--- config.mk ---
export PLATFORM = asap7
export DESIGN_NAME = pipe_stall_ctrl
export DESIGN_NICKNAME = d
export VERILOG_FILES = /design/src/rtl/pipe_stall_ctrl_pkg.sv /design/src/rtl/pipe_stall_ctrl_md_busy_cnt.sv /design/src/rtl/pipe_stall_ctrl.sv
export SDC_FILE = /design/constraint.sdc
export NUM_CORES = 1
export LEC_CHECK = 0
export ABC_AREA = 0
export BUFFER_PORTS_ARGS = -buffer_cell BUFx2_ASAP7_75t_R
export CAP_MARGIN = 20
export CORE_MARGIN = 1.2
export CORE_UTILIZATION = 51
export CORNER = BC
export CTS_CLUSTER_SIZE = 14
export DETAILED_ROUTE_END_ITERATION = 16
export PLACE_DENSITY = 0.86
export SYNTH_ARGS = -nofsm -noshare
export SYNTH_HDL_FRONTEND = slang
export SYNTH_SLANG_ARGS = --single-unit
--- constraint.sdc ---
# times in ps, capacitances in fF
create_clock -name clk -period 490 [get_ports clk]
set_clock_uncertainty 20 [all_clocks]
set_input_delay 98 -clock clk [delete_from_list [all_inputs] [get_ports clk]]
set_output_delay 98 -clock clk [all_outputs]
set_load 3 [all_outputs]
--- src/rtl/pipe_stall_ctrl_pkg.sv ---
`default_nettype none
// ============================================================================
//  Module      : pipe_stall_ctrl_pkg
//  Description : Shared definitions for the pipeline stall controller:
//                HI/LO sequencer state encoding, the "operand unused" Tuse
//                code and default mult/div busy latencies.
//  Revision    : 1.0 - initial release
// ============================================================================
package pipe_stall_ctrl_pkg;

    // HI/LO multiply/divide sequencer states
    typedef enum logic [0:0] {
        MD_IDLE = 1'b0,
        MD_BUSY = 1'b1
    } md_state_t;

    // Tuse value meaning "this operand is never read"
    localparam logic [1:0] TUSE_NONE = 2'd3;

    // Default busy latencies and countdown width
    localparam int DEF_MULT_CYC = 5;
    localparam int DEF_DIV_CYC  = 10;
    localparam int DEF_CNT_W    = 4;

endpackage : pipe_stall_ctrl_pkg
`default_nettype wire

--- src/rtl/pipe_stall_ctrl_md_busy_cnt.sv ---
`default_nettype none
// ============================================================================
//  Module      : pipe_stall_ctrl_md_busy_cnt
//  Description : HI/LO multiply/divide busy sequencer. A start accepted at a
//                clock edge keeps o_busy high for exactly MULT_CYC or DIV_CYC
//                cycles after that edge.
//  Ports       : clk      - system clock, rising edge
//                rst_n    - asynchronous active-low reset
//                i_start  - mult/div issues from E this cycle
//                i_div    - with i_start: 1 = div/divu, 0 = mult/multu
//                i_squash - flush in progress; a coincident start is dropped
//                o_busy   - unit busy (sequencer in BUSY)
//  Revision    : 1.0 - initial release
// ============================================================================
module pipe_stall_ctrl_md_busy_cnt
    import pipe_stall_ctrl_pkg::*;
#(
    parameter int MULT_CYC = DEF_MULT_CYC,
    parameter int DIV_CYC  = DEF_DIV_CYC,
    parameter int CNT_W    = DEF_CNT_W
) (
    input  logic clk,
    input  logic rst_n,
    input  logic i_start,
    input  logic i_div,
    input  logic i_squash,
    output logic o_busy
);

    localparam logic [CNT_W-1:0] C_MULT_LOAD = CNT_W'(MULT_CYC);
    localparam logic [CNT_W-1:0] C_DIV_LOAD  = CNT_W'(DIV_CYC);
    localparam logic [CNT_W-1:0] C_ONE       = CNT_W'(1);

    md_state_t        r_state;
    md_state_t        w_state_nxt;
    logic [CNT_W-1:0] r_cnt;
    logic [CNT_W-1:0] w_cnt_nxt;

    always_ff @(posedge clk or negedge rst_n) begin
        if (!rst_n) begin
            r_state <= MD_IDLE;
            r_cnt   <= '0;
        end else begin
            r_state <= w_state_nxt;
            r_cnt   <= w_cnt_nxt;
        end
    end

    always_comb begin
        w_state_nxt = r_state;
        w_cnt_nxt   = r_cnt;
        case (r_state)
            MD_IDLE: begin
                // A start flushed by an exception never reaches the unit
                if (i_start && !i_squash) begin
                    w_state_nxt = MD_BUSY;
                    w_cnt_nxt   = i_div ? C_DIV_LOAD : C_MULT_LOAD;
                end
            end
            MD_BUSY: begin
                // Already committed: exceptions do not stop the countdown,
                // and a start here is ignored (D-stage stall prevents it).
                if (r_cnt == C_ONE) begin
                    w_state_nxt = MD_IDLE;
                    w_cnt_nxt   = '0;
                end else begin
                    w_cnt_nxt   = r_cnt - C_ONE;
                end
            end
            default: begin
                w_state_nxt = MD_IDLE;
                w_cnt_nxt   = '0;
            end
        endcase
    end

    assign o_busy = (r_state == MD_BUSY);

endmodule : pipe_stall_ctrl_md_busy_cnt
`default_nettype wire

--- src/rtl/pipe_stall_ctrl.sv ---
`default_nettype none
// ============================================================================
//  Module      : pipe_stall_ctrl
//  Description : Pipeline sequencing controller for the 5-stage MIPS core.
//                Each cycle the D register and PC either advance, hold with a
//                bubble into E, or the whole pipe is flushed on exc_req.
//  Ports       : clk, reset (async active-low)
//                D_rs/D_rt, D_tuse_rs/D_tuse_rt  - D-stage operand info
//                E_wa/E_tnew, M_wa/M_tnew        - in-flight producers
//                D_is_md, E_md_start, E_md_div   - HI/LO sequencing
//                D_is_eret, E_mtc0_epc, M_mtc0_epc - eret vs. EPC write
//                exc_req                         - CP0 flush request
//                Req, D_REG_Wr, PC_Wr, E_REG_clr, md_busy - controls
//  Revision    : 1.0 - initial release
// ============================================================================
module pipe_stall_ctrl
    import pipe_stall_ctrl_pkg::*;
#(
    parameter int MULT_CYC = DEF_MULT_CYC,
    parameter int DIV_CYC  = DEF_DIV_CYC,
    parameter int CNT_W    = DEF_CNT_W
) (
    input  logic       clk,
    input  logic       reset,
    input  logic [4:0] D_rs,
    input  logic [4:0] D_rt,
    input  logic [1:0] D_tuse_rs,
    input  logic [1:0] D_tuse_rt,
    input  logic [4:0] E_wa,
    input  logic [1:0] E_tnew,
    input  logic [4:0] M_wa,
    input  logic [1:0] M_tnew,
    input  logic       D_is_md,
    input  logic       E_md_start,
    input  logic       E_md_div,
    input  logic       D_is_eret,
    input  logic       E_mtc0_epc,
    input  logic       M_mtc0_epc,
    input  logic       exc_req,
    output logic       Req,
    output logic       D_REG_Wr,
    output logic       PC_Wr,
    output logic       E_REG_clr,
    output logic       md_busy
);

    logic w_rs_used;
    logic w_rt_used;
    logic w_rs_hazard;
    logic w_rt_hazard;
    logic w_md_stall;
    logic w_epc_stall;
    logic w_stall;

    // An unused operand (Tuse = 3) can never be strictly less than any
    // Tnew, so this gate only makes the intent explicit.
    assign w_rs_used = (D_tuse_rs != TUSE_NONE);
    assign w_rt_used = (D_tuse_rt != TUSE_NONE);

    // Stall when the producer result is not forwardable before D needs it.
    // $0 is hard-wired, so it never creates a dependency.
    assign w_rs_hazard = w_rs_used && (D_rs != 5'd0) &&
                         (((D_rs == E_wa) && (D_tuse_rs < E_tnew)) ||
                          ((D_rs == M_wa) && (D_tuse_rs < M_tnew)));

    assign w_rt_hazard = w_rt_used && (D_rt != 5'd0) &&
                         (((D_rt == E_wa) && (D_tuse_rt < E_tnew)) ||
                          ((D_rt == M_wa) && (D_tuse_rt < M_tnew)));

    // The issuing mult/div counts as busy in its own E cycle
    assign w_md_stall  = D_is_md && (md_busy || E_md_start);

    // eret must read the EPC value that an older mtc0 is still writing
    assign w_epc_stall = D_is_eret && (E_mtc0_epc || M_mtc0_epc);

    // A flush overrides any stall: no hold and no bubble
    assign w_stall = (w_rs_hazard || w_rt_hazard || w_md_stall || w_epc_stall)
                     && !exc_req;

    assign D_REG_Wr  = ~w_stall;
    assign PC_Wr     = ~w_stall;
    assign E_REG_clr = w_stall;
    assign Req       = exc_req;

    pipe_stall_ctrl_md_busy_cnt #(
        .MULT_CYC (MULT_CYC),
        .DIV_CYC  (DIV_CYC),
        .CNT_W    (CNT_W)
    ) u_md_busy_cnt (
        .clk      (clk),
        .rst_n    (reset),
        .i_start  (E_md_start),
        .i_div    (E_md_div),
        .i_squash (exc_req),
        .o_busy   (md_busy)
    );

endmodule : pipe_stall_ctrl
`default_nettype wire

Word-level counts from Yosys, hierarchy flattened

Cells that the tools add are included.

Register bits after elaboration: 5
Latch bits: 0
RAM bits: 0
Bits in read-only memories: 0
Input bits: 37
Output and inout port bits: 5
Word-level logic and storage cells: 46
Memories: 0

Add/subtract/negate cells: 1
Multipliers: 0
Divide/modulo/power cells: 0
Order comparisons: 4
Equal/unequal tests: 8
Shift-type cells: 0
Multiplexer cells: 7
Bitwise logic cells: 2
Reductions and logical operators: 22

Operator list:

| kind                | number |
|---|---|
| $eq 5x5->1          | 4 |
| $logic_and 1x1->1   | 12 |
| $mux 4              | 3 |
| $reduce_bool 5->1   | 2 |
| $lt 2x2->1          | 4 |
| $pmux 4 s2          | 1 |
| $logic_or 1x1->1    | 7 |
| $eq 4x1->1 const B  | 1 |
| $ne 2x2->1 const B  | 2 |
| $sub 4x1->4 const B | 1 |
| $mux 1              | 2 |
| $ne 2x1->1 const B  | 1 |
| $not 1->1           | 2 |
| $pmux 1 s2          | 1 |
| $logic_not 1->1     | 1 |

Depth between registers and ports, before layout

Gate-level depths: netlist of the first run.

Depth in word-level cells: 9
Gate-level depth with buffers: 6
Gate-level depth less buffers: 5

By module

Synthesis of the first run repeated with hierarchy kept, for this count alone.

Cell total of the unflattened synthesis: 84
Area total of the unflattened synthesis: 11.008 um^2

By module, submodules not included:

| module                      | times used | cells each | area an instance (um^2) | seq. area each (um^2) |
|---|---|---|---|---|
| pipe_stall_ctrl             | 1          | 54         | 6.634                   | 0.000 |
| pipe_stall_ctrl_md_busy_cnt | 1          | 30         | 4.374                   | 1.895 |

Least setup slack after synthesis of the first run

OpenSTA, ideal clock, no wires.

Path type: input to output
Start: in D_rt[3]
End: out PC_Wr
Arrival time: 217.8 ps
Required time: 372.0 ps
Path slack: 154.2 ps
Cell stages on the path: 6
Path buffers: 1
Cells stage by stage: XNOR2x2 -> OA21x2 -> AND3x1 -> AO22x1 -> AOI211x1 -> BUFx2

Longest elaborated chain between the ends: 9
Elaborated cells on any way between the ends: 13
Classes of those cells: eq/ne: 2; bitwise: 1; reduce/logical: 10

RTL lines:

| item                                        | RTL line                                     | text |
|---|---|---|
| from (decl)                                 | pipe_stall_ctrl.sv:26                        | `input logic [4:0] D_rt,` |
| $eq 5x5->1, on equally long branches        | pipe_stall_ctrl.sv:67, pipe_stall_ctrl.sv:68 |  |
| $logic_and 1x1->1, on equally long branches | pipe_stall_ctrl.sv:67, pipe_stall_ctrl.sv:68 |  |
| $logic_or 1x1->1                            | pipe_stall_ctrl.sv:67                        | `(((D_rt == E_wa) && (D_tuse_rt < E_tnew)) \|\|` |
| $logic_and 1x1->1 *                         | pipe_stall_ctrl.sv:66                        | `assign w_rt_hazard = w_rt_used && (D_rt != 5'd0) &&` |
| $logic_or 1x1->1 * (3 in series)            | pipe_stall_ctrl.sv:77                        | `assign w_stall = (w_rs_hazard \|\| w_rt_hazard \|\| w_md_stall \|\| w_epc_stall)` |
| $logic_and 1x1->1 *                         | pipe_stall_ctrl.sv:78                        | `&& !exc_req;` |
| $not 1->1 *                                 | n/a                                          |  |
| to (decl)                                   | pipe_stall_ctrl.sv:42                        | `output logic PC_Wr,` |

Mark *: on every way between the ends. The rest lies on a longest branch, timed or not.

Final worst setup path of the first run

Start: in D_rs[2]
End: out E_REG_clr

Longest elaborated chain between the ends: 8
Elaborated cells on any way between the ends: 12
Classes of those cells: eq/ne: 2; reduce/logical: 10

RTL lines:

| item                                        | RTL line                                     | text |
|---|---|---|
| from (decl)                                 | pipe_stall_ctrl.sv:25                        | `input logic [4:0] D_rs,` |
| $eq 5x5->1, on equally long branches        | pipe_stall_ctrl.sv:63, pipe_stall_ctrl.sv:64 |  |
| $logic_and 1x1->1, on equally long branches | pipe_stall_ctrl.sv:63, pipe_stall_ctrl.sv:64 |  |
| $logic_or 1x1->1                            | pipe_stall_ctrl.sv:63                        | `(((D_rs == E_wa) && (D_tuse_rs < E_tnew)) \|\|` |
| $logic_and 1x1->1 *                         | pipe_stall_ctrl.sv:62                        | `assign w_rs_hazard = w_rs_used && (D_rs != 5'd0) &&` |
| $logic_or 1x1->1 * (3 in series)            | pipe_stall_ctrl.sv:77                        |  |
| $logic_and 1x1->1 *                         | pipe_stall_ctrl.sv:78                        |  |
| to (decl)                                   | pipe_stall_ctrl.sv:43                        | `output logic E_REG_clr,` |

Marks and branches as above.

==> results of run 1 <==
## registers in the layout, indices dropped and copies added (netlist names)
name and cells:
u_md_busy_cnt.r_cnt 4, u_md_busy_cnt.o_busy 1
## routing by layer
metal	wire (um)	track usage	vias up
M7	0	0	-
M6	0	0	0
M5	16	0.03162	0
M4	38	0.04417	18
M3	106	0.1116	74
M2	98	0.1425	505
M1	-	-	394
## worst max-delay path, cell delays in order
cell and delay (ps):
BUFx2 15, XNOR2x1 16, AND2x2 16, AND5x2 28, OA211x2 22, AO211x2 18
BUFx2 16
## final cells by class
| type | count | area [um^2] | area share |
|---|---|---|---|
| well taps | 32 | 0.9331 | 0.06049 |
| multi-input cells | 69 | 8.733 | 0.5662 |
| inverters | 8 | 0.3645 | 0.02363 |
| clock buffers | 4 | 0.2916 | 0.01890 |
| tie cells | 5 | 0.2187 | 0.01418 |
| repair buffers | 41 | 2.989 | 0.1938 |
| flip-flops and latches | 5 | 1.895 | 0.1229 |
## how the worst max path moves through the flow
stage / endpoint
finish: E_REG_clr
global route: E_REG_clr
CTS: E_REG_clr
detailed placement: E_REG_clr
global placement: E_REG_clr
floorplan: PC_Wr
## synthesized netlist by cell type, types with 2 or more instances
master / instances
INVx1: 7
AND2x2: 4
AND3x1: 4
XNOR2x2: 17
OA211x2: 3
AOI21x1: 2
AO21x1: 7
OA21x2: 8
XNOR2x1: 3
BUFx2: 3
DFFASRHQNx1: 5
AO22x1: 5
OR5x1: 2
NOR2x1: 2
AND4x1: 5
## stage by stage
stage	hold slack [ps]	cell area (um^2)	utilization	power (uW)
2_1_floorplan	23.50	11.43	-	103.1
4_1_cts	26.31	15.43	0.7689	136.4
6_report	26.24	15.43	0.7689	136.4
3_3_place_gp	25.73	15.13	0.7544	118.4
3_5_place_dp	26.01	15.13	0.7544	119.4
5_1_grt	27.76	15.43	0.7689	141.8
## cell families after synthesis
group,after synthesis
DFF,5
xor gates and xnor gates,20
and+or+nand+nor,19
buffers and inverters,11
AOI/OAI and AO/OA,30
other,1
## power by group
part	switching (uW)	total [uW]	internal [uW]
Combinational	34.4	78.2	43.8
Clock	6.23	16.9	10.7
Sequential	13.0	41.4	28.3
==> impl_results.html, run 1 <==
<table>
<tr><th>Metric</th><th>Value</th></tr>
<tr><th colspan="2">Placed design</th></tr>
<tr><td>Half-perimeter wire length of the detailed placement result</td><td>234.5 um</td></tr>
<tr><td>Port buffer count</td><td>41</td></tr>
<tr><td>Post-place setup slack</td><td>142.5 ps</td></tr>
<tr><td>Count of placed standard cells including taps</td><td>160</td></tr>
<tr><td>Final weighted congestion of routability-driven global placement</td><td>0.5359</td></tr>
<tr><th colspan="2">STA</th></tr>
<tr><td>Number of slew-limit violations in the final report</td><td>0</td></tr>
<tr><td>Final number of hold-violating endpoints</td><td>0</td></tr>
<tr><td>Unrepaired setup endpoints after global routing</td><td>no</td></tr>
<tr><td>Final worst-path setup slack</td><td>between 100 and 150 ps</td></tr>
<tr><td>Share of the cycle needed by the critical path after routing</td><td>0.7087</td></tr>
<tr><td>Setup TNS</td><td>0 ps</td></tr>
<tr><td>Setup violations, final</td><td>0</td></tr>
<tr><td>Max frequency</td><td>around 2.9 GHz</td></tr>
<tr><td>Relative slew slack</td><td>0.7923</td></tr>
<tr><td>Clock period minus final worst setup slack</td><td>347.3 ps</td></tr>
<tr><td>Transition time at the pin with the least slew margin</td><td>66.45 ps</td></tr>
<tr><th colspan="2">Clocking</th></tr>
<tr><td>Clock tree root buffer cell</td><td>BUFx2</td></tr>
<tr><td>Clock slew at the register clock pins of the worst setup and hold paths</td><td>between 8 and 9 ps</td></tr>
<tr><td>Clk sink count</td><td>5</td></tr>
<tr><td>Insertion delay of the later-clocked pin in the worst-skew pair</td><td>26 ps</td></tr>
<tr><td>H-tree level count</td><td>1</td></tr>
<tr><td>CTS buffer count</td><td>3</td></tr>
<tr><td>Number of setup buffers added after CTS</td><td>0</td></tr>
<tr><td>CTS tree</td><td>built</td></tr>
<tr><td>Hold-fix buffers, CTS</td><td>0</td></tr>
<tr><td>Clock Tree Buf Depth</td><td>2</td></tr>
<tr><td>Post-cts resize count</td><td>0</td></tr>
<tr><th colspan="2">Drt</th></tr>
<tr><td>First-pass iteration count of the detailed router</td><td>2</td></tr>
<tr><td>Total number of vias</td><td>991</td></tr>
<tr><td>Number of nets still failing antenna checks after routing</td><td>0</td></tr>
<tr><td>Via-per-instance ratio</td><td>between 6 and 7</td></tr>
<tr><td>Final Routed Wirelength</td><td>259 um</td></tr>
<tr><td>Wire length per cell after detailed routing</td><td>1.579 um</td></tr>
<tr><td>Detailed-route DRC error count</td><td>0</td></tr>
<tr><td>DRC marker count from the first detailed-route iteration</td><td>11</td></tr>
<tr><th colspan="2">Critical path</th></tr>
<tr><td>Minimum setup slack among reg-to-reg paths</td><td>313 ps</td></tr>
<tr><td>Length in cells of the worst reg-to-reg path</td><td>4</td></tr>
<tr><td>Maximum fanout encountered on the critical timing path</td><td>3</td></tr>
<tr><td>Launch point of the critical path</td><td>D_rs[2]</td></tr>
<tr><td>Worst setup EP type</td><td>output port</td></tr>
<tr><td>Arrival time at the worst endpoint</td><td>~230 ps</td></tr>
<tr><td>Type of the setup path with the least slack</td><td>in -&gt; out</td></tr>
<tr><td>Worst reg2reg path startpoint</td><td>u_md_busy_cnt.o_busy$_DFF_PN0_</td></tr>
<tr><td>Worst r2r dst</td><td>u_md_busy_cnt.r_cnt[2]$_DFFE_PN0P_</td></tr>
<tr><td>Startpoint kind of the worst setup timing path</td><td>primary input</td></tr>
<tr><td>Required time at the worst-slack endpoint</td><td>372 ps</td></tr>
<tr><th colspan="2">Yosys</th></tr>
<tr><td>Proportion of register bits with asynchronous set or reset after synthesis</td><td>1.000</td></tr>
<tr><td>Primary flip-flop cell chosen by synthesis mapping</td><td>DFFASRHQNx1</td></tr>
<tr><td>Synth warnings</td><td>1</td></tr>
<tr><td>Post-synthesis share of cell area spent on and, or, nand and nor gates</td><td>0.1775</td></tr>
<tr><td>Synth Instances</td><td>86</td></tr>
<tr><td>Post-synth top area cell</td><td>XNOR2x2</td></tr>
<tr><td>Flop and latch count out of synthesis</td><td>5</td></tr>
<tr><td>Number of distinct library cells after synthesis</td><td>24</td></tr>
<tr><td>Area fraction of the dominant cell type after synthesis</td><td>0.2422</td></tr>
<tr><td>Compound-gate portion of the synthesized area</td><td>0.3096</td></tr>
<tr><td>Dominant combinational cell family by area after synthesis</td><td>compound AO/OA/AOI/OAI gates</td></tr>
<tr><td>Syn_area_per_cell</td><td>0.1309 um^2</td></tr>
<tr><td>Most area-consuming cells after synthesis</td><td>XNOR2x2 24%, DFFASRHQNx1 17%, OA21x2 7.3%</td></tr>
<tr><td>Post-synthesis share of cell area spent on full adders, half adders and majority gates</td><td>0</td></tr>
<tr><td>Share of the synthesized netlist area taken by xor and xnor gates</td><td>0.2889</td></tr>
<tr><td>Synthesized area</td><td>between 10 and 15 um^2</td></tr>
<tr><td>Sequential area share after synthesis</td><td>0.1684</td></tr>
<tr><th colspan="2">Cells and area</th></tr>
<tr><td>Most frequent standard cell in the layout excluding fill and tap cells</td><td>BUFx2</td></tr>
<tr><td>Top library cells by usage in the layout, fill and taps aside</td><td>45 x BUFx2, 17 x XNOR2x2, 8 x OA21x2, 7 x INVx1, 7 x AO21x1</td></tr>
<tr><td>Count of inserted antenna diode cells</td><td>0</td></tr>
<tr><td>Count of placed standard cells in the final layout, fillers left out</td><td>164</td></tr>
<tr><td>Number of nets in the finished design</td><td>170</td></tr>
<tr><td>Area delta synth-&gt;final</td><td>37.04%</td></tr>
<tr><td>Fraction of layout instances using a drive strength above 1</td><td>0.6061</td></tr>
<tr><td>Filler Cells Inserted</td><td>about 110</td></tr>
<tr><th colspan="2">Pwr</th></tr>
<tr><td>Peak supply drop</td><td>around 0.0047 V</td></tr>
<tr><td>Leakage</td><td>0.009002 uW</td></tr>
<tr><td>Pwr Density</td><td>just under 9000 mW/mm^2</td></tr>
<tr><th colspan="2">Job</th></tr>
<tr><td>Max-capacitance violation count</td><td>0</td></tr>
<tr><th colspan="2">Floorplan</th></tr>
<tr><td>Full die area</td><td>50.37 um^2</td></tr>
<tr><td># rows</td><td>16</td></tr>
<tr><td>Effective utilization at floorplan</td><td>0.5611</td></tr>
<tr><td>Core area</td><td>20.06 um^2</td></tr>
<tr><td>Y dimension of the die</td><td>7.097 um</td></tr>
<tr><td>Die Wd</td><td>7.097 um</td></tr>
<tr><td>Number of top-level pins</td><td>42</td></tr>
<tr><th colspan="2">Global routing</th></tr>
<tr><td>Pin count of the biggest net entering global routing</td><td>11</td></tr>
<tr><td>Global Route Usage Sum</td><td>0.06649</td></tr>
<tr><td>Wire length of the first global-routing pass</td><td>between 400 and 500 um</td></tr>
<tr><td>Number of global-route vias before repair</td><td>978</td></tr>
<tr><td>Sum of overflow across all layers after global routing</td><td>0</td></tr>
<tr><th colspan="2">Status</th></tr>
<tr><td>Run status</td><td>complete, no violations</td></tr>
<tr><th colspan="2">Min path</th></tr>
<tr><td>Terminating pin of the worst hold path</td><td>u_md_busy_cnt.r_cnt[2]$_DFFE_PN0P_</td></tr>
<tr><td>Worst hold path cell count</td><td>1</td></tr>
<tr><td>Tightest Hold Check Type</td><td>reg -&gt; reg</td></tr>
<tr><td>Start point of the worst min-delay path</td><td>u_md_busy_cnt.r_cnt[2]$_DFFE_PN0P_</td></tr>
</table>
(Power assumes the default switching activity.)
==> inputs of run 2 (changes only) <==
--- a/config.mk
+++ b/config.mk
@@ -9,11 +9,11 @@
 export BUFFER_PORTS_ARGS = -buffer_cell BUFx2_ASAP7_75t_R
 export CAP_MARGIN = 20
 export CORE_MARGIN = 1.2
-export CORE_UTILIZATION = 51
+export CORE_UTILIZATION = 47
 export CORNER = BC
 export CTS_CLUSTER_SIZE = 14
 export DETAILED_ROUTE_END_ITERATION = 16
-export PLACE_DENSITY = 0.86
+export PLACE_DENSITY = 0.8
 export SYNTH_ARGS = -nofsm -noshare
 export SYNTH_HDL_FRONTEND = slang
 export SYNTH_SLANG_ARGS = --single-unit
==> constraint.sdc (replaced) <==
# times in ps, capacitances in fF
create_clock -name clk -period 350 [get_ports clk]
set_clock_uncertainty 20 [all_clocks]
set_input_delay 70 -clock clk [delete_from_list [all_inputs] [get_ports clk]]
set_output_delay 70 -clock clk [all_outputs]
set_load 3 [all_outputs]
==> run 2 against run 1 <==
- flip-flop and latch count is the same
- critical path depth stayed put
- worst hold slack worse by 7.7 ps
- final area rose by 0.38%
- first-iteration DRC count grew to 3.1 times the previous value
- utilization decreased by 6.7 points
- die area is 5.6% higher
- power is 39% higher
- via count decreased by 1.1%
- critical path type unchanged
- largest cell class unchanged
- largest power group unchanged
- highest routed layer unchanged
==> impl_results.html, run 2 (synthesis gave the netlist of run 1 again) <==
<table>
<tr><th>Metric</th><th>Value</th></tr>
<tr><th colspan="2">Floorplan</th></tr>
<tr><td>Die Wd</td><td>between 7 and 8 um</td></tr>
<tr><td>Number of top-level pins</td><td>42</td></tr>
<tr><td># rows</td><td>17</td></tr>
<tr><td>Y dimension of the die</td><td>between 7 and 8 um</td></tr>
<tr><td>Effective utilization at floorplan</td><td>0.5102</td></tr>
<tr><td>Core area</td><td>about 22 um^2</td></tr>
<tr><td>Full die area</td><td>53.19 um^2</td></tr>
<tr><th colspan="2">Cells and area</th></tr>
<tr><td>Fraction of layout instances using a drive strength above 1</td><td>0.6061</td></tr>
<tr><td>Most frequent standard cell in the layout excluding fill and tap cells</td><td>BUFx2</td></tr>
<tr><td>Count of inserted antenna diode cells</td><td>0</td></tr>
<tr><td>Largest register FFs</td><td>4</td></tr>
<tr><td>Area of combinational cells with multiple inputs</td><td>8.733 um^2</td></tr>
<tr><td>Final core utilization</td><td>0.7019</td></tr>
<tr><td>Area delta synth-&gt;final</td><td>37.56%</td></tr>
<tr><td>Filler Cells Inserted</td><td>126</td></tr>
<tr><td>Top library cells by usage in the layout, fill and taps aside</td><td>45 x BUFx2, 17 x XNOR2x2, 8 x OA21x2, 7 x INVx1, 7 x AO21x1</td></tr>
<tr><td>Number of nets in the finished design</td><td>170</td></tr>
<tr><td>Register with the most flip-flops</td><td>u_md_busy_cnt.r_cnt</td></tr>
<tr><td>Sequential standard cell area</td><td>1.895 um^2</td></tr>
<tr><th colspan="2">Pwr</th></tr>
<tr><td>Internal cell power</td><td>115.9 uW</td></tr>
<tr><td>Share of power burned in combinational logic</td><td>0.571</td></tr>
<tr><td>Switching component of the power</td><td>74.22 uW</td></tr>
<tr><td>Sequential cell fraction of total power</td><td>0.305</td></tr>
<tr><td>Net switching share of the total power</td><td>0.3904</td></tr>
<tr><td>Leakage</td><td>0.009002 uW</td></tr>
<tr><td>Peak supply drop</td><td>0.006740 V</td></tr>
<tr><td>Pwr Density</td><td>12280 mW/mm^2</td></tr>
<tr><td>Part of the total power dissipated in the clock network</td><td>0.124</td></tr>
<tr><th colspan="2">Placed design</th></tr>
<tr><td>Post-place setup slack</td><td>58.56 ps</td></tr>
<tr><td>Port buffer count</td><td>41</td></tr>
<tr><td>Half-perimeter wire length of the detailed placement result</td><td>228.3 um</td></tr>
<tr><td>Final weighted congestion of routability-driven global placement</td><td>roughly 0.53</td></tr>
<tr><th colspan="2">Global routing</th></tr>
<tr><td>Pin count of the biggest net entering global routing</td><td>11</td></tr>
<tr><td>Number of global-route vias before repair</td><td>roughly 990</td></tr>
<tr><td>Sum of overflow across all layers after global routing</td><td>0</td></tr>
<tr><td>Global Route Usage Sum</td><td>0.06397</td></tr>
<tr><td>Wire length of the first global-routing pass</td><td>429 um</td></tr>
<tr><th colspan="2">STA</th></tr>
<tr><td>Relative slew slack</td><td>0.7898</td></tr>
<tr><td>Transition time at the pin with the least slew margin</td><td>67.25 ps</td></tr>
<tr><td>Number of slew-limit violations in the final report</td><td>0</td></tr>
<tr><td>Share of the cycle needed by the critical path after routing</td><td>0.8324</td></tr>
<tr><td>Setup violations, final</td><td>0</td></tr>
<tr><td>Setup TNS</td><td>0 ps</td></tr>
<tr><td>Final number of hold-violating endpoints</td><td>0</td></tr>
<tr><td>Unrepaired setup endpoints after global routing</td><td>no</td></tr>
<tr><td>Final worst-path setup slack</td><td>approximately 60 ps</td></tr>
<tr><td>Clock period minus final worst setup slack</td><td>291.3 ps</td></tr>
<tr><td>Max frequency</td><td>~3.4 GHz</td></tr>
<tr><th colspan="2">Clocking</th></tr>
<tr><td>Clock Tree Buf Depth</td><td>2</td></tr>
<tr><td>Clock slew at the register clock pins of the worst setup and hold paths</td><td>9 ps</td></tr>
<tr><td>Insertion delay of the later-clocked pin in the worst-skew pair</td><td>26 ps</td></tr>
<tr><td>Clk sink count</td><td>5</td></tr>
<tr><td>Post-cts resize count</td><td>0</td></tr>
<tr><td>Clock tree root buffer cell</td><td>BUFx2</td></tr>
<tr><td>CTS buffer count</td><td>3</td></tr>
<tr><td>H-tree level count</td><td>1</td></tr>
<tr><td>CTS tree</td><td>built</td></tr>
<tr><td>Hold-fix buffers, CTS</td><td>0</td></tr>
<tr><td>Number of setup buffers added after CTS</td><td>0</td></tr>
<tr><th colspan="2">Drt</th></tr>
<tr><td>M2 WL</td><td>95 um</td></tr>
<tr><td>Number of nets still failing antenna checks after routing</td><td>0</td></tr>
<tr><td>DRC marker count from the first detailed-route iteration</td><td>34</td></tr>
<tr><td>Final Routed Wirelength</td><td>between 200 and 300 um</td></tr>
<tr><td>Highest routed layer</td><td>M5</td></tr>
<tr><td>Via-per-instance ratio</td><td>5.904</td></tr>
<tr><td>Routed M4 length</td><td>between 30 and 40 um</td></tr>
<tr><td>First-pass iteration count of the detailed router</td><td>2</td></tr>
<tr><td>Detailed-routed wire length on M3</td><td>103 um</td></tr>
<tr><td>Detailed-route DRC error count</td><td>0</td></tr>
<tr><td>Total number of vias</td><td>980</td></tr>
<tr><td>Wire length per cell after detailed routing</td><td>1.512 um</td></tr>
<tr><th colspan="2">Critical path</th></tr>
<tr><td>Length in cells of the worst reg-to-reg path</td><td>4</td></tr>
<tr><td>Ordered cell list for the critical path</td><td>BUFx2 -&gt; XNOR2x1 -&gt; OA21x2 -&gt; AND5x2 -&gt; OA211x2 -&gt; AO211x2 -&gt; BUFx2</td></tr>
<tr><td>CP dominant cell by count</td><td>BUFx2</td></tr>
<tr><td>Maximum single-stage delay on the critical path</td><td>27 ps</td></tr>
<tr><td>Maximum fanout encountered on the critical timing path</td><td>3</td></tr>
<tr><td>Minimum setup slack among reg-to-reg paths</td><td>around 170 ps</td></tr>
<tr><td>Startpoint kind of the worst setup timing path</td><td>primary input</td></tr>
<tr><td>Worst r2r dst</td><td>u_md_busy_cnt.r_cnt[2]$_DFFE_PN0P_</td></tr>
<tr><td>Worst reg2reg path startpoint</td><td>u_md_busy_cnt.o_busy$_DFF_PN0_</td></tr>
<tr><td>Slowest stage cell on the critical path</td><td>AND5x2</td></tr>
<tr><td>Required time at the worst-slack endpoint</td><td>260 ps</td></tr>
<tr><td>Worst setup EP type</td><td>output port</td></tr>
<tr><td>Type of the setup path with the least slack</td><td>in -&gt; out</td></tr>
<tr><td>Arrival time at the worst endpoint</td><td>201 ps</td></tr>
<tr><th colspan="2">Min path</th></tr>
<tr><td>Tightest Hold Check Type</td><td>in -&gt; async</td></tr>
<tr><th colspan="2">Status</th></tr>
<tr><td>Run status</td><td>complete, no violations</td></tr>
<tr><th colspan="2">Job</th></tr>
<tr><td>Max-capacitance violation count</td><td>0</td></tr>
</table>
[run 2: cell counts in the layout (fill, tap and decap cells not counted)]
Identical to the previous run, type by type.
[run 2: layer usage]
metal / vias to the layer above / global-route usage
M1: 395 / -
M2: 491 / 0.1470
M3: 75 / 0.1038
M4: 19 / 0.04058
M5: 0 / 0.02667
M6: 0 / 0
M7: - / 0
[run 2: worst max-delay path: cells and delay by family]
kind / cells / cell delay, ps
compound gates: 3 / 57
buf+inv: 2 / 31
simple gates: 1 / 27
xor+xnor: 1 / 16
[run 2: layout make-up]
cell class / count / area share
Tap cell: 34 / 0.06403
Sequential cell: 5 / 0.1224
Tie cell: 5 / 0.01412
Timing Repair Buffer: 41 / 0.1930
Inverter: 8 / 0.02354
Clock buffer: 4 / 0.01883
Multi-Input combinational cell: 69 / 0.5640
[run 2: how the worst max path moves through the flow]
stage / to / slack (ps) / start / cells after the start
global placement: E_REG_clr / 60 / D_rs[2] / 7
detailed placement: E_REG_clr / 59 / D_rs[2] / 7
CTS: E_REG_clr / 59 / D_rs[2] / 7
finish: E_REG_clr / 59 / D_rs[3] / 7
floorplan: PC_Wr / 70 / D_rt[3] / 6
global route: E_REG_clr / 55 / D_rs[2] / 7
[run 2: power by group through the flow]
stage | clock network, uW | logic, uW | registers, uW
detailed placement | 0 | 109 | 58.4
floorplan | 0 | 94.3 | 50.1
global placement | 0 | 108 | 58.5
finish | 23.5 | 109 | 58.0
global route | 25.1 | 114 | 59.7
CTS | 23.7 | 109 | 58.0
[run 2: stage by stage]
| stage | area [um^2] | cells | total power, uW | hold slack [ps] |
|---|---|---|---|---|
| after floorplan | 11.43 | 90 | 144.4 | 23.50 |
| after global placement | 15.19 | 162 | 166.4 | 25.48 |
| after detailed placement | 15.19 | 162 | 167.0 | 25.68 |
| after CTS | 15.48 | 166 | 190.7 | 18.52 |
| after global routing | 15.48 | 166 | 199.1 | 17.09 |
| final | 15.48 | 166 | 190.1 | 18.58 |
